The PDK used here is IHP SG13G2 with a modified .lib file: the timing, capacitance and power values were changed, while the .lef, .gds and wire RC files are unchanged. All results below are for the modified .lib, and differ from what the original PDK gives.

===== src/rtl/mux_pkg.sv =====
// mux_pkg
//   Shared sizing helpers for the pipelined N-input mux.
//   ceil_div     : integer ceiling division.
//   sel_width    : select width for a given input count, ceil(log2(inputs)), minimum 1.
//   stage_count  : register stages needed when each stage folds 'lps' tree levels.
//   MAX_INPUTS   : largest supported input count.
package mux_pkg;

  localparam int MAX_INPUTS = 256;

  function automatic int ceil_div(input int a, input int b);
    return (a + b - 1) / b;
  endfunction

  // A 2-input mux still needs one select bit, so the width never drops below 1.
  function automatic int sel_width(input int inputs);
    int w;
    w = 0;
    while ((1 << w) < inputs) w++;
    return (w < 1) ? 1 : w;
  endfunction

  function automatic int stage_count(input int sel_w, input int lps);
    return ceil_div(sel_w, lps);
  endfunction

endpackage


===== src/rtl/n_bits_mux_tree_stage.sv =====
// n_bits_mux_tree_stage
//   One registered slice of the mux reduction tree. Folds IN_WORDS words down to
//   IN_WORDS / 2^LEVELS words using the low LEVELS bits of the select remnant,
//   and carries the unused upper select bits, valid and error bits alongside.
//   Ports:
//     clock, reset         : rising-edge clock, synchronous active-high reset
//     en                   : stage captures new contents only when high
//     valid_in / valid_out : beat qualifier in / registered out
//     err_in / err_out     : out-of-range select flag in / registered out
//     sel_in / sel_out     : select remnant in / remnant shifted down by LEVELS
//     data_in / data_out   : IN_WORDS words in / OUT_WORDS registered words out
module n_bits_mux_tree_stage
  import mux_pkg::*;
#(
  parameter int BITS      = 32,
  parameter int IN_WORDS  = 4,
  parameter int LEVELS    = 2,
  parameter int SEL_W     = 2,
  localparam int OUT_WORDS = IN_WORDS >> LEVELS
) (
  input  logic                           clock,
  input  logic                           reset,
  input  logic                           en,
  input  logic                           valid_in,
  input  logic                           err_in,
  input  logic [SEL_W-1:0]               sel_in,
  input  logic [IN_WORDS-1:0][BITS-1:0]  data_in,
  output logic                           valid_out,
  output logic                           err_out,
  output logic [SEL_W-1:0]               sel_out,
  output logic [OUT_WORDS-1:0][BITS-1:0] data_out
);

  logic                           valid_q, valid_d;
  logic                           err_q, err_d;
  logic [SEL_W-1:0]               sel_q, sel_d;
  logic [OUT_WORDS-1:0][BITS-1:0] data_q, data_d;
  logic [LEVELS-1:0]              idx;

  assign idx = sel_in[LEVELS-1:0];

  // Each output word j picks one of its 2^LEVELS consecutive input words; the
  // remaining select bits are shifted down so the next stage sees them at bit 0.
  always_comb begin
    valid_d = valid_q;
    err_d   = err_q;
    sel_d   = sel_q;
    data_d  = data_q;
    if (en) begin
      valid_d = valid_in;
      err_d   = err_in;
      sel_d   = sel_in >> LEVELS;
      for (int j = 0; j < OUT_WORDS; j++) begin
        data_d[j] = data_in[j * (1 << LEVELS) + int'(idx)];
      end
    end
  end

  // Reset wipes the stage so no in-flight beat survives it.
  always_ff @(posedge clock) begin
    if (reset) begin
      valid_q <= 1'b0;
      err_q   <= 1'b0;
      sel_q   <= '0;
      data_q  <= '0;
    end else begin
      valid_q <= valid_d;
      err_q   <= err_d;
      sel_q   <= sel_d;
      data_q  <= data_d;
    end
  end

  assign valid_out = valid_q;
  assign err_out   = err_q;
  assign sel_out   = sel_q;
  assign data_out  = data_q;

endmodule


===== src/rtl/pipelined_n_input_mux.sv =====
// pipelined_n_input_mux
//   Selects one of INPUTS words of BITS width through a mux tree broken into
//   STAGES register stages, LEVELS_PER_STAGE 2:1 levels each, with valid/ready
//   flow control and an out-of-range select flag.
//   Ports:
//     CLK, RESET          : rising-edge clock, synchronous active-high reset
//     IN_VALID / IN_READY : input handshake (IN_READY depends on OUT_READY)
//     DATA                : INPUTS packed words
//     SELECT              : index of the word to forward
//     OUT_VALID/OUT_READY : output handshake
//     OUT                 : selected word (0 for an out-of-range select)
//     SEL_ERR             : the beat's SELECT was >= INPUTS
module pipelined_n_input_mux
  import mux_pkg::*;
#(
  parameter int BITS             = 32,
  parameter int INPUTS           = 8,
  parameter int LEVELS_PER_STAGE = 2,
  localparam int SEL_W  = sel_width(INPUTS),
  localparam int STAGES = stage_count(SEL_W, LEVELS_PER_STAGE)
) (
  input  logic                         CLK,
  input  logic                         RESET,
  input  logic                         IN_VALID,
  output logic                         IN_READY,
  input  logic [INPUTS-1:0][BITS-1:0]  DATA,
  input  logic [SEL_W-1:0]             SELECT,
  output logic                         OUT_VALID,
  input  logic                         OUT_READY,
  output logic [BITS-1:0]              OUT,
  output logic                         SEL_ERR
);

  localparam int LEAVES = 1 << SEL_W;

  logic                               adv;
  logic                               in_err;
  logic [LEAVES-1:0][BITS-1:0]        leaves;
  logic [STAGES:1]                    valid_s;
  logic [STAGES:1]                    err_s;
  logic [STAGES:1][SEL_W-1:0]         sel_s;
  logic [STAGES:1][LEAVES-1:0][BITS-1:0] data_s;

  // The whole pipe moves as one: it advances whenever the output slot is empty
  // or being drained, and never during reset.
  assign adv      = ~RESET & (OUT_READY | ~OUT_VALID);
  assign IN_READY = adv;

  // Pad the tree to a power of two with zero leaves so out-of-range selects
  // naturally land on zero; bubbles are zeroed too so OUT never carries junk.
  always_comb begin
    leaves = '0;
    for (int i = 0; i < INPUTS; i++) begin
      if (IN_VALID) leaves[i] = DATA[i];
    end
  end

  assign in_err = IN_VALID & (int'(SELECT) >= INPUTS);

  for (genvar s = 1; s <= STAGES; s++) begin : g_stage
    // The last stage may have fewer select bits left than a full stage folds.
    localparam int REMAINING = SEL_W - (s - 1) * LEVELS_PER_STAGE;
    localparam int LEVELS    = (REMAINING < LEVELS_PER_STAGE) ? REMAINING : LEVELS_PER_STAGE;
    localparam int IN_WORDS  = 1 << REMAINING;
    localparam int OUT_WORDS = IN_WORDS >> LEVELS;

    logic                          st_valid;
    logic                          st_err;
    logic [SEL_W-1:0]              st_sel;
    logic [IN_WORDS-1:0][BITS-1:0] st_data;

    if (s == 1) begin : g_head
      assign st_valid = IN_VALID;
      assign st_err   = in_err;
      assign st_sel   = SELECT;
      assign st_data  = leaves[IN_WORDS-1:0];
    end else begin : g_tail
      assign st_valid = valid_s[s-1];
      assign st_err   = err_s[s-1];
      assign st_sel   = sel_s[s-1];
      assign st_data  = data_s[s-1][IN_WORDS-1:0];
    end

    n_bits_mux_tree_stage #(
      .BITS     (BITS),
      .IN_WORDS (IN_WORDS),
      .LEVELS   (LEVELS),
      .SEL_W    (SEL_W)
    ) u_stage (
      .clock     (CLK),
      .reset     (RESET),
      .en        (adv),
      .valid_in  (st_valid),
      .err_in    (st_err),
      .sel_in    (st_sel),
      .data_in   (st_data),
      .valid_out (valid_s[s]),
      .err_out   (err_s[s]),
      .sel_out   (sel_s[s]),
      .data_out  (data_s[s][OUT_WORDS-1:0])
    );

    assign data_s[s][LEAVES-1:OUT_WORDS] = '0;
  end

  assign OUT_VALID = valid_s[STAGES];
  assign SEL_ERR   = err_s[STAGES];
  assign OUT       = data_s[STAGES][0];

endmodule

===== config.mk =====
export PLATFORM = ihp-sg13g2
export DESIGN_NAME = pipelined_n_input_mux
export DESIGN_NICKNAME = d
export VERILOG_FILES = /design/src/rtl/mux_pkg.sv /design/src/rtl/n_bits_mux_tree_stage.sv /design/src/rtl/pipelined_n_input_mux.sv
export SDC_FILE = /design/constraint.sdc
export NUM_CORES = 1
export LEC_CHECK = 0
export BUFFER_PORTS_ARGS = -buffer_cell sg13g2_buf_4
export CAP_MARGIN = 40
export CORE_ASPECT_RATIO = 1.5
export CORE_UTILIZATION = 30
export CTS_BUF_LIST = sg13g2_buf_4
export CTS_CLUSTER_SIZE = 8
export DETAILED_ROUTE_END_ITERATION = 6
export HOLD_SLACK_MARGIN = 0.06
export LIB_FILES = /design/modified/sg13g2_stdcell_typ_1p20V_25C.lib
export PLACE_DENSITY = 0.46
export SLEW_MARGIN = 20
export SYNTH_ARGS = -nofsm -noshare
export SYNTH_HDL_FRONTEND = slang
export SYNTH_HIERARCHICAL = 1
export SYNTH_SLANG_ARGS = --single-unit

===== constraint.sdc =====
create_clock -name CLK -period 1.95 [get_ports CLK]
set_input_delay 0.585 -clock CLK [delete_from_list [all_inputs] [get_ports CLK]]
set_output_delay 0.585 -clock CLK [all_outputs]
set_load 0.05 [all_outputs]

===== ihp-sg13g2_excerpts/config.mk =====
# Excerpt of ihp-sg13g2/config.mk
# The design's config.mk overrides what is set with ?=.
export DONT_USE_CELLS += \
sg13g2_lgcp_1 \
sg13g2_sighold \
sg13g2_slgcp_1 \
sg13g2_dfrbp_2
export IO_PLACER_V ?= Metal2
export IO_PLACER_H ?= Metal3
export MIN_ROUTING_LAYER    ?= Metal2
export MAX_ROUTING_LAYER    ?= Metal5

===== ihp-sg13g2_excerpts/tech.lef =====
# Excerpt of ihp-sg13g2/lef/sg13g2_tech.lef
LAYER Metal2
  TYPE ROUTING ;
  DIRECTION VERTICAL ;
  PITCH 0.48 ;
  WIDTH 0.20 ;
END Metal2
LAYER Metal3
  TYPE ROUTING ;
  DIRECTION HORIZONTAL ;
  PITCH 0.42 ;
  WIDTH 0.20 ;
END Metal3
LAYER Metal4
  TYPE ROUTING ;
  DIRECTION VERTICAL ;
  PITCH 0.48 ;
  WIDTH 0.20 ;
END Metal4
LAYER Metal5
  TYPE ROUTING ;
  DIRECTION HORIZONTAL ;
  PITCH 0.42 ;
  WIDTH 0.20 ;
END Metal5
# Excerpt of ihp-sg13g2/lef/sg13g2_stdcell.lef
SITE CoreSite
  CLASS CORE ;
  SIZE 0.48 BY 3.78 ;
END CoreSite

===== ihp-sg13g2_excerpts/setRC.tcl =====
# Excerpt of ihp-sg13g2/setRC.tcl
# kohm/um and pF/um, for estimates until the routed wires are extracted.
set_layer_rc -layer Metal2 -resistance 2.53519E-03 -capacitance 1.69121E-04
set_layer_rc -layer Metal3 -resistance 1.54329E-03 -capacitance 1.82832E-04
set_layer_rc -layer Metal4 -resistance 6.31424E-04 -capacitance 1.66454E-04
set_layer_rc -layer Metal5 -resistance 6.84051E-04 -capacitance 8.57431E-05
set_wire_rc -signal -resistance 2.07259E-03 -capacitance 1.73072E-04
set_wire_rc -clock -resistance 2.48603E-03 -capacitance 1.44812E-04

===== ihp-sg13g2_excerpts/modified/cells.lib =====
/* modified .lib: these are not the original PDK's values */
/* Excerpt of the modified library that the flow read. It holds, for a selection of cell families,
   the type with the most instances after synthesis of run 1. It also covers part of the worst setup
   path after synthesis of run 1. Some of that path's arcs have their delay table, with only the
   index points near the path's slews and loads. Further tables are examples, with their first few
   index points only. Everything else is left out. */
/* /design/modified/sg13g2_stdcell_typ_1p20V_25C.lib (modified) */
library (sg13g2_stdcell_typ_1p20V_25C) {
  delay_model : table_lookup;
  capacitive_load_unit (1,pf);
  leakage_power_unit : "1pW";
  time_unit : "1ns";
  voltage_unit : "1V";
  nom_voltage : 1.2;
  power_lut_template (POWER_7x7ds1) {
    variable_1 : input_transition_time;
    variable_2 : total_output_net_capacitance;
  }
  lu_table_template (TIMING_DELAY_7x7ds1) {
    variable_1 : input_net_transition;
    variable_2 : total_output_net_capacitance;
  }
  power_lut_template (passive_POWER_7x1ds1) {
    variable_1 : input_transition_time;
  }
  cell (sg13g2_a21oi_1) {
    area : 9.072;
    cell_leakage_power : 243.836;
    pin (Y) {
      direction : "output";
      function : "!((A1*A2)+B1)";
      timing () {
        related_pin : "A2";
        timing_sense : negative_unate;
        timing_type : combinational;
        cell_rise (TIMING_DELAY_7x7ds1) {
          index_1 ("0.0186, 0.0966");
          index_2 ("0.0648, 0.108");
          values ( \
            "0.451783, 0.716394", \
            "0.487055, 0.752078" \
          );
        }
      }
    }
    pin (A1) {
      direction : "input";
      capacitance : 0.00328517;
      rise_capacitance : 0.00325465;
      fall_capacitance : 0.00331569;
    }
    pin (A2) {
      direction : "input";
      capacitance : 0.00332394;
      rise_capacitance : 0.00337444;
      fall_capacitance : 0.00327344;
    }
    pin (B1) {
      direction : "input";
      capacitance : 0.00313734;
      rise_capacitance : 0.00321419;
      fall_capacitance : 0.00306049;
    }
  }
  cell (sg13g2_a21oi_2) {
    area : 14.5152;
    pin (Y) {
      direction : "output";
      function : "!((A1*A2)+B1)";
      timing () {
        related_pin : "A1";
        timing_sense : negative_unate;
        timing_type : combinational;
        cell_fall (TIMING_DELAY_7x7ds1) {
          index_1 ("0.0186, 0.0966, 0.174");
          index_2 ("0.001, 0.0468, 0.078");
          values ( \
            "0.0382602, 0.141647, 0.209695", \
            "0.0675473, 0.1862, 0.254736", \
            "0.0855052, 0.225238, 0.297721" \
          );
        }
      }
    }
    pin (A1) {
      direction : "input";
      capacitance : 0.00633621;
      rise_capacitance : 0.00627634;
      fall_capacitance : 0.00639608;
    }
    pin (A2) {
      direction : "input";
      capacitance : 0.00662751;
      rise_capacitance : 0.00672678;
      fall_capacitance : 0.00652823;
    }
    pin (B1) {
      direction : "input";
      capacitance : 0.00614772;
      rise_capacitance : 0.006302;
      fall_capacitance : 0.00599343;
    }
  }
  cell (sg13g2_and2_1) {
    area : 9.072;
    cell_leakage_power : 202.287;
    pin (X) {
      direction : "output";
      function : "(A*B)";
      timing () {
        related_pin : "A";
        timing_sense : positive_unate;
        timing_type : combinational;
        cell_rise (TIMING_DELAY_7x7ds1) {
          index_1 ("0.0186, 0.0966, 0.174");
          index_2 ("0.001, 0.0234, 0.039");
          values ( \
            "0.115358, 0.235043, 0.311086", \
            "0.171368, 0.292746, 0.368657", \
            "0.208123, 0.330939, 0.407244" \
          );
        }
      }
      internal_power () {
        related_pin : "B";
        rise_power (POWER_7x7ds1) {
          index_1 ("0.0186, 0.0966, 0.174");
          index_2 ("0.001, 0.0234");
          values ( \
            "0.00651595, 0.00685155", \
            "0.00631038, 0.0066108", \
            "0.00627293, 0.00652335" \
          );
        }
      }
    }
    pin (A) {
      direction : "input";
      capacitance : 0.00315277;
      rise_capacitance : 0.00315502;
      fall_capacitance : 0.00315052;
    }
    pin (B) {
      direction : "input";
      capacitance : 0.00314479;
      rise_capacitance : 0.00321098;
      fall_capacitance : 0.0030786;
    }
  }
  cell (sg13g2_buf_4) {
    area : 14.5152;
    pin (X) {
      direction : "output";
      function : "A";
      timing () {
        related_pin : "A";
        timing_sense : positive_unate;
        timing_type : combinational;
        cell_rise (TIMING_DELAY_7x7ds1) {
          index_1 ("0.0186, 0.0966, 0.174");
          index_2 ("0.001, 0.0936");
          values ( \
            "0.114798, 0.237285", \
            "0.18235, 0.306753", \
            "0.230152, 0.358561" \
          );
        }
      }
    }
    pin (A) {
      direction : "input";
      capacitance : 0.003443;
      rise_capacitance : 0.00358906;
      fall_capacitance : 0.00329695;
    }
  }
  cell (sg13g2_buf_8) {
    area : 23.5872;
    cell_leakage_power : 1433.87;
    pin (X) {
      direction : "output";
      function : "A";
      timing () {
        related_pin : "A";
        timing_sense : positive_unate;
        timing_type : combinational;
        cell_rise (TIMING_DELAY_7x7ds1) {
          index_1 ("0.0186, 0.0966, 0.174, 0.3294, 0.6408");
          index_2 ("0.001, 0.1872, 0.312");
          values ( \
            "0.09051, 0.208512, 0.279576", \
            "0.151759, 0.271666, 0.342489", \
            "0.191607, 0.314695, 0.385366", \
            "0.249227, 0.379545, 0.449644", \
            "0.328672, 0.47447, 0.543431" \
          );
        }
      }
    }
    pin (A) {
      direction : "input";
      capacitance : 0.00796618;
      rise_capacitance : 0.00809923;
      fall_capacitance : 0.00783313;
    }
  }
  cell (sg13g2_dfrbpq_1) {
    area : 48.9888;
    cell_leakage_power : 857.667;
    pin (Q) {
      direction : "output";
      function : "IQ";
      timing () {
        related_pin : "CLK";
        timing_sense : non_unate;
        timing_type : rising_edge;
        cell_rise (TIMING_DELAY_7x7ds1) {
          index_1 ("0.0186, 0.0966");
          index_2 ("0.001, 0.0234, 0.039");
          values ( \
            "0.189138, 0.268083, 0.320495", \
            "0.234598, 0.314239, 0.366792" \
          );
        }
      }
    }
    pin (CLK) {
      direction : "input";
      capacitance : 0.00340671;
      rise_capacitance : 0.0036523;
      fall_capacitance : 0.00312018;
      internal_power () {
        rise_power (passive_POWER_7x1ds1) {
          index_1 ("0.0186, 0.0966");
          values ( \
            "0.0101631, 0.00980766" \
          );
        }
      }
    }
    pin (D) {
      direction : "input";
      capacitance : 0.00174613;
      rise_capacitance : 0.00173372;
      fall_capacitance : 0.00175856;
    }
    pin (RESET_B) {
      direction : "input";
      capacitance : 0.00625659;
      rise_capacitance : 0.00626881;
      fall_capacitance : 0.00624641;
    }
    ff (IQ,IQN) {
      clear : "RESET_B'";
      clocked_on : "CLK";
      next_state : "D";
    }
  }
  cell (sg13g2_inv_1) {
    area : 5.4432;
    pin (Y) {
      direction : "output";
      function : "!(A)";
      timing () {
        related_pin : "A";
        timing_sense : negative_unate;
        timing_type : combinational;
        cell_fall (TIMING_DELAY_7x7ds1) {
          index_1 ("0.0186, 0.0966, 0.174");
          index_2 ("0.001, 0.0234");
          values ( \
            "0.0310187, 0.112551", \
            "0.0619074, 0.183846", \
            "0.0786346, 0.236956" \
          );
        }
      }
    }
    pin (A) {
      direction : "input";
      capacitance : 0.00309685;
      rise_capacitance : 0.00315274;
      fall_capacitance : 0.00304097;
    }
  }
  cell (sg13g2_inv_2) {
    area : 7.2576;
    cell_leakage_power : 171.3;
    pin (Y) {
      direction : "output";
      function : "!(A)";
    }
    pin (A) {
      direction : "input";
      capacitance : 0.00612887;
      rise_capacitance : 0.00623851;
      fall_capacitance : 0.00601922;
    }
  }
  cell (sg13g2_mux4_1) {
    area : 38.1024;
    cell_leakage_power : 660.264;
    pin (X) {
      direction : "output";
      function : "(A0*(!S0*!S1))+(A1*(S0*!S1))+(A2*(!S0*S1))+(A3*(S0*S1))";
      timing () {
        related_pin : "A0";
        timing_sense : positive_unate;
        timing_type : combinational;
        cell_rise (TIMING_DELAY_7x7ds1) {
          index_1 ("0.0186, 0.0966");
          index_2 ("0.001, 0.0234, 0.039");
          values ( \
            "0.174616, 0.275812, 0.33292", \
            "0.216466, 0.317834, 0.374964" \
          );
        }
      }
      internal_power () {
        related_pin : "S1";
        rise_power (POWER_7x7ds1) {
          index_1 ("0.0186, 0.0966, 0.174");
          index_2 ("0.001, 0.0234");
          values ( \
            "0.00520553, 0.00541497", \
            "0.00541091, 0.00566459", \
            "0.00560127, 0.00579314" \
          );
        }
      }
    }
    pin (A0) {
      direction : "input";
      capacitance : 0.00372842;
      rise_capacitance : 0.00378668;
      fall_capacitance : 0.00367015;
    }
    pin (A1) {
      direction : "input";
      capacitance : 0.00369805;
      rise_capacitance : 0.00375274;
      fall_capacitance : 0.00364338;
    }
    pin (A2) {
      direction : "input";
      capacitance : 0.00372661;
      rise_capacitance : 0.00378255;
      fall_capacitance : 0.00367066;
    }
    pin (A3) {
      direction : "input";
      capacitance : 0.00380937;
      rise_capacitance : 0.00386374;
      fall_capacitance : 0.00375497;
    }
    pin (S0) {
      direction : "input";
      capacitance : 0.0110534;
      rise_capacitance : 0.0131731;
      fall_capacitance : 0.00893365;
    }
    pin (S1) {
      direction : "input";
      capacitance : 0.00672419;
      rise_capacitance : 0.00679822;
      fall_capacitance : 0.00665015;
    }
  }
  cell (sg13g2_nand2b_2) {
    area : 14.5152;
    cell_leakage_power : 449.129;
    pin (Y) {
      direction : "output";
      function : "!(!A_N*B)";
      timing () {
        related_pin : "A_N";
        timing_sense : positive_unate;
        timing_type : combinational;
        cell_rise (TIMING_DELAY_7x7ds1) {
          index_1 ("0.0186, 0.0966");
          index_2 ("0.001, 0.0468, 0.078");
          values ( \
            "0.0950606, 0.190722, 0.251677", \
            "0.15024, 0.246781, 0.307766" \
          );
        }
      }
    }
    pin (A_N) {
      direction : "input";
      capacitance : 0.00197971;
      rise_capacitance : 0.00200888;
      fall_capacitance : 0.00195055;
    }
    pin (B) {
      direction : "input";
      capacitance : 0.00505409;
      rise_capacitance : 0.00513754;
      fall_capacitance : 0.00497065;
    }
  }
  cell (sg13g2_nor2_2) {
    area : 10.8864;
    pin (Y) {
      direction : "output";
      function : "!(A+B)";
      timing () {
        related_pin : "B";
        timing_sense : negative_unate;
        timing_type : combinational;
        cell_rise (TIMING_DELAY_7x7ds1) {
          index_1 ("0.0186, 0.0966, 0.174");
          index_2 ("0.001, 0.0234");
          values ( \
            "0.0487656, 0.155928", \
            "0.0809883, 0.20919", \
            "0.0975692, 0.253732" \
          );
        }
      }
    }
    pin (A) {
      direction : "input";
      capacitance : 0.00713808;
      rise_capacitance : 0.00708185;
      fall_capacitance : 0.00719432;
    }
    pin (B) {
      direction : "input";
      capacitance : 0.00689331;
      rise_capacitance : 0.00707388;
      fall_capacitance : 0.00671274;
    }
  }
  cell (sg13g2_nor2b_1) {
    area : 9.072;
    cell_leakage_power : 165.428;
    pin (Y) {
      direction : "output";
      function : "!(A+!B_N)";
    }
    pin (A) {
      direction : "input";
      capacitance : 0.00359588;
      rise_capacitance : 0.00368678;
      fall_capacitance : 0.00350498;
    }
    pin (B_N) {
      direction : "input";
      capacitance : 0.00278709;
      rise_capacitance : 0.00282424;
      fall_capacitance : 0.00274996;
    }
  }
  cell (sg13g2_o21ai_1) {
    area : 9.072;
    cell_leakage_power : 248.214;
    pin (Y) {
      direction : "output";
      function : "!((A1+A2)*B1)";
      timing () {
        related_pin : "A1";
        timing_sense : negative_unate;
        timing_type : combinational;
        cell_rise (TIMING_DELAY_7x7ds1) {
          index_1 ("0.0186, 0.0966");
          index_2 ("0.001, 0.0234, 0.039");
          values ( \
            "0.0855571, 0.286243, 0.42366", \
            "0.122046, 0.327721, 0.4655" \
          );
        }
      }
    }
    pin (A1) {
      direction : "input";
      capacitance : 0.00407958;
      rise_capacitance : 0.00419166;
      fall_capacitance : 0.00396749;
    }
    pin (A2) {
      direction : "input";
      capacitance : 0.00404213;
      rise_capacitance : 0.00426832;
      fall_capacitance : 0.00381593;
    }
    pin (B1) {
      direction : "input";
      capacitance : 0.00388365;
      rise_capacitance : 0.00399254;
      fall_capacitance : 0.00377476;
    }
  }
  cell (sg13g2_tielo) {
    area : 7.2576;
    cell_leakage_power : 84.4581;
    pin (L_LO) {
      direction : "output";
      function : "0";
    }
  }
}

Results with the modified .lib:
### Word-level counts from Yosys, hierarchy flattened

Cells that the tools add are included.

| storage, ports and cells | value |
|---|---|
| flip-flop bits (word level) | 99 |
| RAM bits | 0 |
| memories kept | 0 |
| output and inout bits | 35 |
| word-level logic and storage cells | 29 |
| latch bits | 0 |
| bits in read-only memories | 0 |

| cells by class | value |
|---|---|
| bitwise logic cells | 4 |
| equal/unequal tests | 0 |
| add/subtract/negate cells | 1 |
| $lt $le $gt $ge | 3 |
| muxes and demuxes | 15 |
| reduce and logical (&&, ||, !) cells | 0 |
| divide/modulo/power cells | 0 |
| shift operators | 0 |
| multiply operators | 0 |

Operators by type and width:

| kind | number |
|---|---|
| $mux W32 | 13 |
| $bmux W32 S3 | 1 |
| $bmux W32 S2 | 1 |
| $lt A32 B5 Y1 const B | 1 |
| $add A3 B2 Y4 const A | 1 |
| $lt A2 B4 Y1 const B | 1 |
| $lt A1 B2 Y1 const B | 1 |
| $not A1 Y1 | 2 |
| $and A1 B1 Y1 | 1 |
| $or A1 B1 Y1 | 1 |

### Depth between registers and ports, before layout

Gate-level depths: netlist of run 1.

| depth | value |
|---|---|
| depth after elaboration | 4 |
| gate-level depth with buffers | 7 |
| depth with buffers taken out | 5 |

### Cells and area by module

The synthesis of run 1 kept the hierarchy.

Modules (own cells, without submodules):

| module | times used | seq. area each (µm²) | cells an instance | area each (µm²) |
|---|---|---|---|---|
| n_bits_mux_tree_stage at g_stage[1].u_stage | 1 | 3,282.2 | 374 | 8,638.4 |
| n_bits_mux_tree_stage at g_stage[2].u_stage | 1 | 1,763.6 | 198 | 3,741.3 |
| pipelined_n_input_mux | 1 | 0.0 | 288 | 3,084.5 |

### Worst setup path after synthesis of run 1

Ideal clock, no wire load.

| timing | value |
|---|---|
| kind | input to register |
| start point | in OUT_READY |
| end point | reg g_stage[1].u_stage.data_q (netlist bit g_stage[1].u_stage/data_out[0]) |
| library setup time | 172 ps |
| setup slack | -232 ps |
| arrival | 2,009 ps |
| required time | 1,778 ps |
| path buffers | 3 |
| stages on the path | 7 |
| cells stage by stage | inv_1 > a21oi_1 > buf_8 > buf_4 > buf_8 > a21oi_2 > nor2_2 |

| between the ends | value |
|---|---|
| longest elaborated chain between the ends | 2 |

RTL lines:

| what | line | text |
|---|---|---|
| from (decl) | pipelined_n_input_mux.sv:29 | `input logic OUT_READY,` |
| $or A1 B1 Y1 | pipelined_n_input_mux.sv:46 | `assign adv = ~RESET & (OUT_READY \| ~OUT_VALID);` |
| $and A1 B1 Y1 | pipelined_n_input_mux.sv:46 |  |
| net IN_READY | pipelined_n_input_mux.sv:25 | `output logic IN_READY,` |
| to (signal assigned) | n_bits_mux_tree_stage.sv:70 | `data_q <= data_d;` |
| to (decl) | n_bits_mux_tree_stage.sv:37 | `logic [OUT_WORDS-1:0][BITS-1:0] data_q, data_d;` |

The timed path passes the listed nets, and every way through them passes these cells.
A chain may end at the register's enable or synchronous reset.

### Cells and area after synthesis of run 1, for the excerpt's cell types

Instances and area:

| cell | number | total area (µm²) |
|---|---|---|
| and2_1 | 256 | 2,322.4 |
| dfrbpq_1 | 103 | 5,045.8 |
| mux4_1 | 64 | 2,438.6 |
| nor2b_1 | 64 | 580.6 |
| o21ai_1 | 64 | 580.6 |
| a21oi_1 | 54 | 489.9 |
| a21oi_2 | 50 | 725.8 |
| nor2_2 | 50 | 544.3 |
| buf_8 | 43 | 1,014.2 |
| nand2b_2 | 28 | 406.4 |
| buf_4 | 9 | 130.6 |
| tielo | 3 | 21.8 |
| inv_2 | 1 | 7.3 |
| inv_1 | 1 | 5.4 |
| types not in the excerpt (7) | 70 | 1,150.3 |
| all cells | 860 | 15,464.1 |

### Slew, load and delay along the worst setup path after synthesis of run 1

Ideal clock, no wire load.

| start of the path | value |
|---|---|
| kind | input to register |
| arrival at the input port | 0.5850 ns |

Arcs:

| cell | pins | edges | slew at the input (ns) | fanout | load (pF) | arc delay (ns) |
|---|---|---|---|---|---|---|
| inv_1 | A to Y | rise to fall | 0.0000 | 1 | 0.0033 | 0.0310 |
| a21oi_1 | A2 to Y | fall to rise | 0.0210 | 3 | 0.0662 | 0.4614 |
| buf_8 | A to X | rise to rise | 0.5974 | 8 | 0.0185 | 0.3311 |
| buf_4 | A to X | rise to rise | 0.0773 | 10 | 0.0633 | 0.2490 |
| buf_8 | A to X | rise to rise | 0.1286 | 10 | 0.0628 | 0.2084 |
| a21oi_2 | A1 to Y | rise to fall | 0.0783 | 1 | 0.0067 | 0.0750 |
| nor2_2 | B to Y | fall to rise | 0.0564 | 1 | 0.0017 | 0.0682 |

| at the end point | value |
|---|---|
| arrival | 2.0092 ns |
| required time | 1.7776 ns |
| setup slack | -0.2316 ns |

Results with the modified .lib:
==> run metrics, run 1 <==
post-CTS setup buffer count 0; Tot GR Track Use 7.59%; placed insts 1,325; dpl cell area 20,600 um2; Worst Skew 14.8 ps; Residual DRC 0; fin crit share 92.2%; status complete, but fails checks; HPWL after DPL about 33 mm; critical-path maximum fanout 8; vias ~7,000; hold path depth 3; Ys Warns 5; reg-to-reg startpoint g_stage[2].u_stage/valid_out$_SDFFE_PP0P_; TritonRoute pass-1 iters 4; max-fanout violation count 1; slew margin rel. 82.1%; LEAKAGE 3020 nW; Final Critical Period 1800 ps; final cell count without fillers around 1,400; largest net degree at the start of global routing 17; WL/cell ~29 um; cts hold-fix bufs 0; total CTS buffers 17; Max-Cap Viols 0; CP Class input pin to register; CP Capture Type register; core area 50,000 um2; TAP cells 0; DRT iter0 DRCs 278; clock root buffer buf_4; critical-path cell list buf_4 -> buf_2 -> buf_8 -> buf_1 -> and2_1 -> mux4_1 -> a21oi_1 -> nor2_1; Synth Instances 847; remaining antenna violation count 0; Final Core Density 42.0%; Routed Metal2 length slightly above 20 mm; post-route cell area 21,000 um2; clock buffer depth 2; GRT Residual Overflow 0; failing checks max-fanout violations; CP Launch Point IN_VALID; # IOs 298; initial antenna violation count 0; fmax around 560 MHz; routability cong. 0.553; Metal4 wire len around 160 um; RSZ-0062 raised after global routing false; hold wc startpoint SELECT[2]; vias per std cell between 5 and 6; Fin. Hold Viols 0; Worst-Skew Late Latency 550 ps; area delta synth->final 37.6%; DIE WIDTH approximately 220 um; worst hold path type input pin to register; Initial Util 30.5%; die area 68,300 um2; CTS tree done; reg2reg path depth 7; crit path DAT approximately 2200 ps; CP Launch Type input pin; global-route wire length before repair ~58 mm; Rows 72; post-CTS sizing 1; # setup viols final 0; H-tree depth 4; slowest stage cell, crit path buf_2; n_diodes 0; Pins Over Slew Limit 0; Sink Count ~100; Die Ht 311 um; final WL 38.8 mm; WL Metal3 18.4 mm; average cell area after synthesis roughly 18 um2; Worst-Margin Slew between 400 and 500 ps; P per Cell Area 239 nW/um2; slowest stage delay, CP 280 ps; share of layout cells above drive strength 1 39.8%; Mapped Area 15,300 um2; vias in the first global route just under 8,000; IO Port Bufs about 300; clock-pin transition on the worst setup and hold timing paths 100 ps; Final nets 1,606; Peak VDD IR 3.22 mV; Worst EP required around 2300 ps
[per-stage QoR]
step	setup WS (ps)	hold slack (ps)	setup TNS (ps)	power, W
after global routing	10.6	204	0	0.00525
final	152	279	0	0.00502
after floorplan	46.0	338	0	0.00358
after CTS	112	244	0	0.00508
after detailed placement	-440	367	-11150	0.00406
after global placement	-193	365	-8940	0.00406
[routing by layer]
layer | vias up | GRT usage (%) | share of wire (%)
Metal1 | 3908 | - | -
Metal2 | 3089 | 17.7 | 52
Metal3 | 26 | 13.0 | 47
Metal4 | 0 | 0 | 0.41
Metal5 | - | 0 | 0
[where the power goes]
group	total, W	internal [W]	switching, W
sequential	0.00271	0.00266	0.0000463
clock	0.00104	0.000465	0.000576
combinational	0.00127	0.000687	0.000578
total	0.00502	0.00381	0.00120
[layout by cell type (no fill, tap or decap)]
master and n:
dfrbpq_1 101, mux4_1 64, a21oi_2 51, buf_8 49, buf_4 324, nor2_1 14
inv_1 1, tielo 1, and2_1 256, buf_16 7, inv_2 1, nand2b_1 9
a21oi_1 51, tiehi 101, buf_2 28, o21ai_1 64, buf_1 83, nor2_2 50
nand2b_2 28, nor2b_1 64, nand2_1 5
[cell type report]
| type | instances | area, um2 |
|---|---|---|
| sequential | 101 | 4950 |
| multi-input combinational | 656 | 8300 |
| inverter | 2 | 12.7 |
| timing repair buffer | 463 | 6630 |
| fill | 3110 | 29000 |
| tie | 102 | 740 |
| clock buffer | 28 | 406 |
[path summary, 6_finish.rpt]
kind | slack [ps] | end
worst max register to register | 460 | g_stage[1].u_stage/data_out[43]$_SDFFE_PP0P_
worst min register to register | 400 | g_stage[2].u_stage/valid_out$_SDFFE_PP0P_
worst min-delay path | 280 | g_stage[1].u_stage/sel_out[0]$_SDFFE_PP0P_
worst max-delay path | 150 | g_stage[1].u_stage/data_out[37]$_SDFFE_PP0P_
[worst max-delay path: cells and delay by family]
family	cells	cell delay (ps)
buffers and inverters	4	930
AO/OA/AOI/OAI	1	80
AND/OR/NAND/NOR	2	350
multiplexers	1	240
[flip-flops by register name (all words and copies together), names as in the netlist]
register,cells
g_stage.u_stage/data_out,96
g_stage.u_stage/valid_out,2
g_stage.u_stage/sel_out,1
g_stage.u_stage/err_out,2
No activity file was read; power rests on OpenSTA's default activity.
==> run 2: changes to the inputs <==
- clock period: 1.95 -> 2.1 ns (I/O delays scaled with it)
Results with the modified .lib:
==> run metrics, run 2 (synthesis results as in run 1) <==
Setup TNS Final 0 ps (unchanged); share of layout cells above drive strength 1 40.0% (was 39.8%); remaining antenna violation count 0 (unchanged); WP buf/inv 1 (was 4); reg2reg end g_stage[2].u_stage/data_out[6]$_SDFFE_PP0P_ (was g_stage[1].u_stage/data_out[43]$_SDFFE_PP0P_); total CTS buffers 17 (unchanged); Fill cells 3,181 (was 3,110); Peak VDD IR 6.31 mV (was 3.22 mV); slowest stage delay, CP 280 ps (about the same); vias 6,941 (was 7,023); CP delay by family, top flip-flops (was buffers and inverters); Final Core Density 41.8% (was 42.0%); vias per std cell 5.15 (was 5.19); fin crit share 91.4%; Rows 72 (unchanged); placed insts 1,321 (was 1,325); HPWL after DPL 33.5 mm (was 33.3 mm); Worst-Skew Late Latency 540 ps (was 550 ps); clock root buffer buf_4 (unchanged); most frequent cells in the layout buf_4 (324), and2_1 (256), dfrbpq_1 (101), tiehi (101), buf_1 (78) (was buf_4 (324), and2_1 (256), dfrbpq_1 (101), tiehi (101), buf_1 (83)); commonest non-fill, non-tap cell in the layout buf_4 (unchanged); vias in the first global route 7,953 (was 7,919); n_diodes 0 (unchanged); Tot GR Track Use 7.61% (was 7.59%); Setup WS pre-CTS -606 ps (was -440 ps); GRT Residual Overflow 0 (unchanged); routability cong. 0.559 (was 0.553); final WL 38.8 mm (about the same); H-tree depth 4 (unchanged); Sink Count 101 (unchanged); clock buffer depth 2 (unchanged); # IOs 298 (unchanged); DIE WIDTH 219 um (unchanged); max-fanout violation count 1 (unchanged); hold wc startpoint SELECT[2] (unchanged); Worst Skew 11.7 ps (was 14.8 ps); slowest stage cell, crit path dfrbpq_1 (was buf_2); clock-pin transition on the worst setup and hold timing paths 100 ps (about the same); CP Launch Type register (was input pin); CP Class register to output port (was input pin to register); initial antenna violation count 0 (unchanged); Final Critical Period 1920 ps; post-CTS setup buffer count 0 (unchanged); TritonRoute pass-1 iters 4 (unchanged); CP Capture Type output port (was register); crit path DAT 1290 ps (was 2190 ps); status complete, but fails checks (unchanged); IO Port Bufs 297 (unchanged); cts hold-fix bufs 0 (unchanged); Worst-Margin Slew 346 ps (was 449 ps); RSZ-0062 raised after global routing false (unchanged); Residual DRC 0 (unchanged); failing checks max-fanout violations (unchanged); WL/cell 28.8 um (was 28.7 um); CP Launch Point g_stage[2].u_stage/valid_out$_SDFFE_PP0P_ (was IN_VALID); reg-to-reg startpoint g_stage[1].u_stage/sel_out[0]$_SDFFE_PP0P_ (was g_stage[2].u_stage/valid_out$_SDFFE_PP0P_); die area 68,300 um2 (unchanged); hold path depth 3 (unchanged); area delta synth->final 37.0% (was 37.6%); critical-path cell list a21oi_2 -> buf_8 (was buf_4 -> buf_2 -> buf_8 -> buf_1 -> and2_1 -> mux4_1 -> a21oi_1 -> nor2_1); Final nets 1,603 (was 1,606); Fin. Hold Viols 0 (unchanged); CTS tree done (unchanged); reg2reg path depth 5 (was 7); LEAKAGE 3000 nW (was 3020 nW); TAP cells 0 (unchanged); core area 50,000 um2 (unchanged); final cell count without fillers 1,349 (was 1,352); global-route wire length before repair 57.4 mm (was 57.7 mm); # setup viols final 0 (unchanged); R2R Setup Slk 470 ps (was 460 ps); final setup margin 180 ps (was 152 ps); Die Ht 311 um (unchanged); DRT iter0 DRCs 225 (was 278); largest net degree at the start of global routing 17 (unchanged); Worst EP required 1470 ps (was 2340 ps); dpl cell area 20,500 um2 (was 20,600 um2); Max-Cap Viols 0 (unchanged); post-route cell area 20,900 um2 (was 21,000 um2); slew margin rel. 86.2% (was 82.1%); Pins Over Slew Limit 0 (unchanged); Initial Util 30.5% (unchanged); worst hold path type input pin to register (unchanged); P per Cell Area 221 nW/um2 (was 239 nW/um2); critical-path maximum fanout 7 (was 8); Largest register FFs 96 (unchanged); Hold Path Sink g_stage[1].u_stage/sel_out[0]$_SDFFE_PP0P_ (unchanged); fmax about 520 MHz
==> run 2: cell count changes in the layout (fill, tap and decap cells not counted) <==
cell	before	now
buf_1	83	78
buf_16	7	5
buf_2	28	32
==> run 2: final cells by class <==
| cell class | count | area [um2] | share of cell area (%) |
|---|---|---|---|
| Sequential cell | 101 | 4950 | 23.6 |
| Inverter | 2 | 12.7 | 0.0607 |
| Tie cell | 102 | 740 | 3.54 |
| Multi-Input combinational cell | 656 | 8300 | 39.6 |
| Timing Repair Buffer | 460 | 6540 | 31.2 |
| Clock buffer | 28 | 406 | 1.94 |
==> run 2: timing repair <==
item / in CTS / in global routing
endpoints found under the setup margin: 1 / 1
cloned: 0 / 0
resized for setup: 1 / 1
pin swaps: 0 / 0
endpoints found under the hold margin: 0 / 0
==> run 2: worst max-delay path by stage <==
stage / to / cells past startpoint / slack, ps
floorplan: g_stage[1].u_stage/data_out[0]$_SDFFE_PP0P_ / 7 / 150
global placement: g_stage[1].u_stage/data_out[26]$_SDFFE_PP0P_ / 8 / -70
detailed placement: g_stage[1].u_stage/data_out[30]$_SDFFE_PP0P_ / 8 / -610
CTS: IN_READY / 2 / 60
global route: IN_READY / 2 / 30
finish: IN_READY / 2 / 180
==> run 2: report_power, final <==
part | total, W | switching (W) | internal [W]
clock | 0.000944 | 0.000510 | 0.000431
sequential | 0.00252 | 0.0000438 | 0.00247
combinational | 0.00117 | 0.000537 | 0.000632
==> run 2: per-layer routing <==
metal	track usage [%]	wire [um]	up-vias
Metal1	-	-	3911
Metal2	17.7	20100	3001
Metal3	13.1	18400	29
Metal4	0	346	0
Metal5	0	0	-
==> run 2: tightest hold or removal path, cell delays in order <==
cell and delay (ps):
buf_4 100, nand2_1 50, a21oi_1 60
==> run 2: metrics by stage <==
step | total power (W) | hold slack [ps]
2_1_floorplan | 0.00332 | 338
3_3_place_gp | 0.00376 | 359
3_5_place_dp | 0.00377 | 363
4_1_cts | 0.00469 | 284
5_1_grt | 0.00486 | 242
6_report | 0.00463 | 328
==> run 3: changes to the inputs <==
- clock period: 2.1 -> 1.78 ns (I/O delays scaled with it)
Results with the modified .lib:
==> run metrics, run 3 (synthesis results as in run 1) <==
status complete, but fails checks (unchanged); slowest stage cell, crit path dfrbpq_2 (was dfrbpq_1); Largest register FFs 96 (unchanged); Worst EP required 1250 ps (was 1470 ps); RSZ-0062 raised after global routing true (was false); reg-to-reg startpoint g_stage[2].u_stage/valid_out$_SDFFE_PP0P_ (was g_stage[1].u_stage/sel_out[0]$_SDFFE_PP0P_); CTS tree done (unchanged); max-fanout violation count 1 (unchanged); GRT Residual Overflow 0 (unchanged); Worst-Margin Slew 416 ps (was 346 ps); Multi-input gate area 8300 um2 (unchanged); most frequent cells in the layout buf_4 (324), and2_1 (256), tiehi (101), dfrbpq_1 (100), buf_1 (76) (was buf_4 (324), and2_1 (256), dfrbpq_1 (101), tiehi (101), buf_1 (78)); Worst-Skew Late Latency 530 ps (was 540 ps); Rows 72 (unchanged); HPWL after DPL 33.3 mm (was 33.5 mm); R2R Setup Slk 190 ps (was 470 ps); Pins Over Slew Limit 0 (unchanged); FF/Latch Area 4950 um2 (about the same); failing checks max-fanout violations (unchanged); Setup TNS Final 0 ps (unchanged); Worst setup endpoint IN_READY (unchanged); largest net degree at the start of global routing 17 (unchanged); share of layout cells above drive strength 1 40.8% (was 40.0%); initial antenna violation count 0 (unchanged); cts hold-fix bufs 0 (unchanged); Worst Skew 11.0 ps (was 11.7 ps); worst hold path type input pin to register (unchanged); vias in the first global route 7,941 (was 7,953); TritonRoute pass-1 iters 6 (was 4); IO Port Bufs 297 (unchanged); n_diodes 0 (unchanged); Peak VDD IR 2.29 mV (was 6.31 mV); Metal3 usage 13.0% (was 13.1%); Fill cells 3,068 (was 3,181); vias per std cell 5.14 (was 5.15); TAP cells 0 (unchanged); fmax 588 MHz; CP Launch Type register (unchanged); final WL 38.3 mm (was 38.8 mm); die area 68,300 um2 (unchanged); Residual DRC 0 (unchanged); # IOs 298 (unchanged); busiest metal layer after global routing Metal2 (unchanged); Tot GR Track Use 7.43% (was 7.61%); CP Launch Point g_stage[2].u_stage/valid_out$_SDFFE_PP0P_ (unchanged); Metal4 Use GR 0% (unchanged); Final nets 1,615 (was 1,603); clock root buffer buf_4 (unchanged); clock-pin transition on the worst setup and hold timing paths 100 ps (about the same); P per Cell Area 256 nW/um2 (was 221 nW/um2); DRT iter0 DRCs 227 (was 225); slowest stage delay, CP 270 ps (was 280 ps); crit path DAT 1170 ps (was 1290 ps); Sink Count 101 (unchanged); fin crit share 95.5%; global-route wire length before repair 56.7 mm (was 57.4 mm); critical-path cell list a21oi_2 -> buf_2 -> buf_8 (was a21oi_2 -> buf_8); Initial Util 30.5% (unchanged); clock buffer depth 2 (unchanged); Fin. Hold Viols 0 (unchanged); Max-Cap Viols 0 (unchanged); Final Critical Period approximately 1700 ps; Die Ht 311 um (unchanged); WL/cell 28.2 um (was 28.8 um); total CTS buffers 17 (unchanged); CP Capture Type output port (unchanged); slew margin rel. 83.4% (was 86.2%); area delta synth->final 40.6% (was 37.0%); Metal2 usage 17.1% (was 17.7%); total power draw 0.00550 W (was 0.00463 W); H-tree depth 4 (unchanged); LEAKAGE 3010 nW (was 3000 nW); vias 6,992 (was 6,941); critical-path maximum fanout 3 (was 7); remaining antenna violation count 0 (unchanged); DIE WIDTH 219 um (unchanged); commonest non-fill, non-tap cell in the layout buf_4 (unchanged); CP Class register to output port (unchanged); # setup viols final 0 (unchanged); reg2reg path depth 7 (was 5); routability cong. 0.562 (was 0.559); core area 50,000 um2 (unchanged); reg2reg end g_stage[1].u_stage/data_out[47]$_SDFFE_PP0P_ (was g_stage[2].u_stage/data_out[6]$_SDFFE_PP0P_)
## run 3: cell count changes in the layout (fill, tap and decap cells not counted)
cell and delta:
dfrbpq_2 +1, buf_16 +9, buf_2 -2, buf_1 -2, buf_8 +7, dfrbpq_1 -1
## run 3: what timing repair did
| item | 4_1_cts | 5_1_grt |
|---|---|---|
| setup endpoints to repair | 10 | 7 |
| gates cloned | 0 | 0 |
| setup buffers | 1 | 0 |
| resized for setup | 5 | 3 |
| pin swaps | 1 | 1 |
## run 3: where the power goes
group | switching, W | internal [W]
registers | 0.0000499 | 0.00292
logic | 0.000639 | 0.000792
clock network | 0.000593 | 0.000508
## run 3: worst min-delay path by stage
stage / start / end / slack (ps) / cells past startpoint
final: SELECT[2] / g_stage[1].u_stage/sel_out[0]$_SDFFE_PP0P_ / 230 / 3
after detailed placement: g_stage[1].u_stage/valid_out$_SDFFE_PP0P_ / g_stage[2].u_stage/valid_out$_SDFFE_PP0P_ / 370 / 2
after global routing: SELECT[2] / g_stage[1].u_stage/sel_out[0]$_SDFFE_PP0P_ / 150 / 3
after CTS: SELECT[2] / g_stage[1].u_stage/sel_out[0]$_SDFFE_PP0P_ / 200 / 3
after floorplan: g_stage[1].u_stage/err_out$_SDFFE_PP0P_ / g_stage[2].u_stage/err_out$_SDFFE_PP0P_ / 340 / 2
after global placement: g_stage[1].u_stage/valid_out$_SDFFE_PP0P_ / g_stage[2].u_stage/valid_out$_SDFFE_PP0P_ / 360 / 2
## run 3: layout make-up
class                           instances  area share [%]
Tie cell                              102            3.45
Multi-Input combinational cell        656            38.6
Inverter                                2          0.0591
Timing Repair Buffer                  472            32.9
Sequential cell                       101            23.0
Clock buffer                           28            1.89
## run 3: routing by layer
metal | vias up | part of all wire (%) | wire length (um)
Metal1 | 3930 | - | -
Metal2 | 3052 | 52 | 19900
Metal3 | 10 | 48 | 18400
Metal4 | 0 | 0.083 | 32
Metal5 | - | 0 | 0
## run 3: critical path, delay by kind of cell (launching register included)
| family | cells | cell delay (ps) |
|---|---|---|
| AO/OA/AOI/OAI | 1 | 70 |
| flip-flops | 1 | 270 |
| buffers and inverters | 2 | 290 |
## run 3: through the flow
stage | area, um2 | instances | hold slack (ps) | utilization (%) | setup WS [ps]
floorplan | 16000 | 946 | 338 | - | -67.8
global placement | 21000 | 1329 | 357 | 42.0 | -292
detailed placement | 21000 | 1333 | 374 | 42.1 | -725
CTS | 21500 | 1362 | 200 | 42.9 | 12.3
global route | 21500 | 1361 | 153 | 42.9 | -51.4
finish | 21500 | 1361 | 230 | 42.9 | 80.3
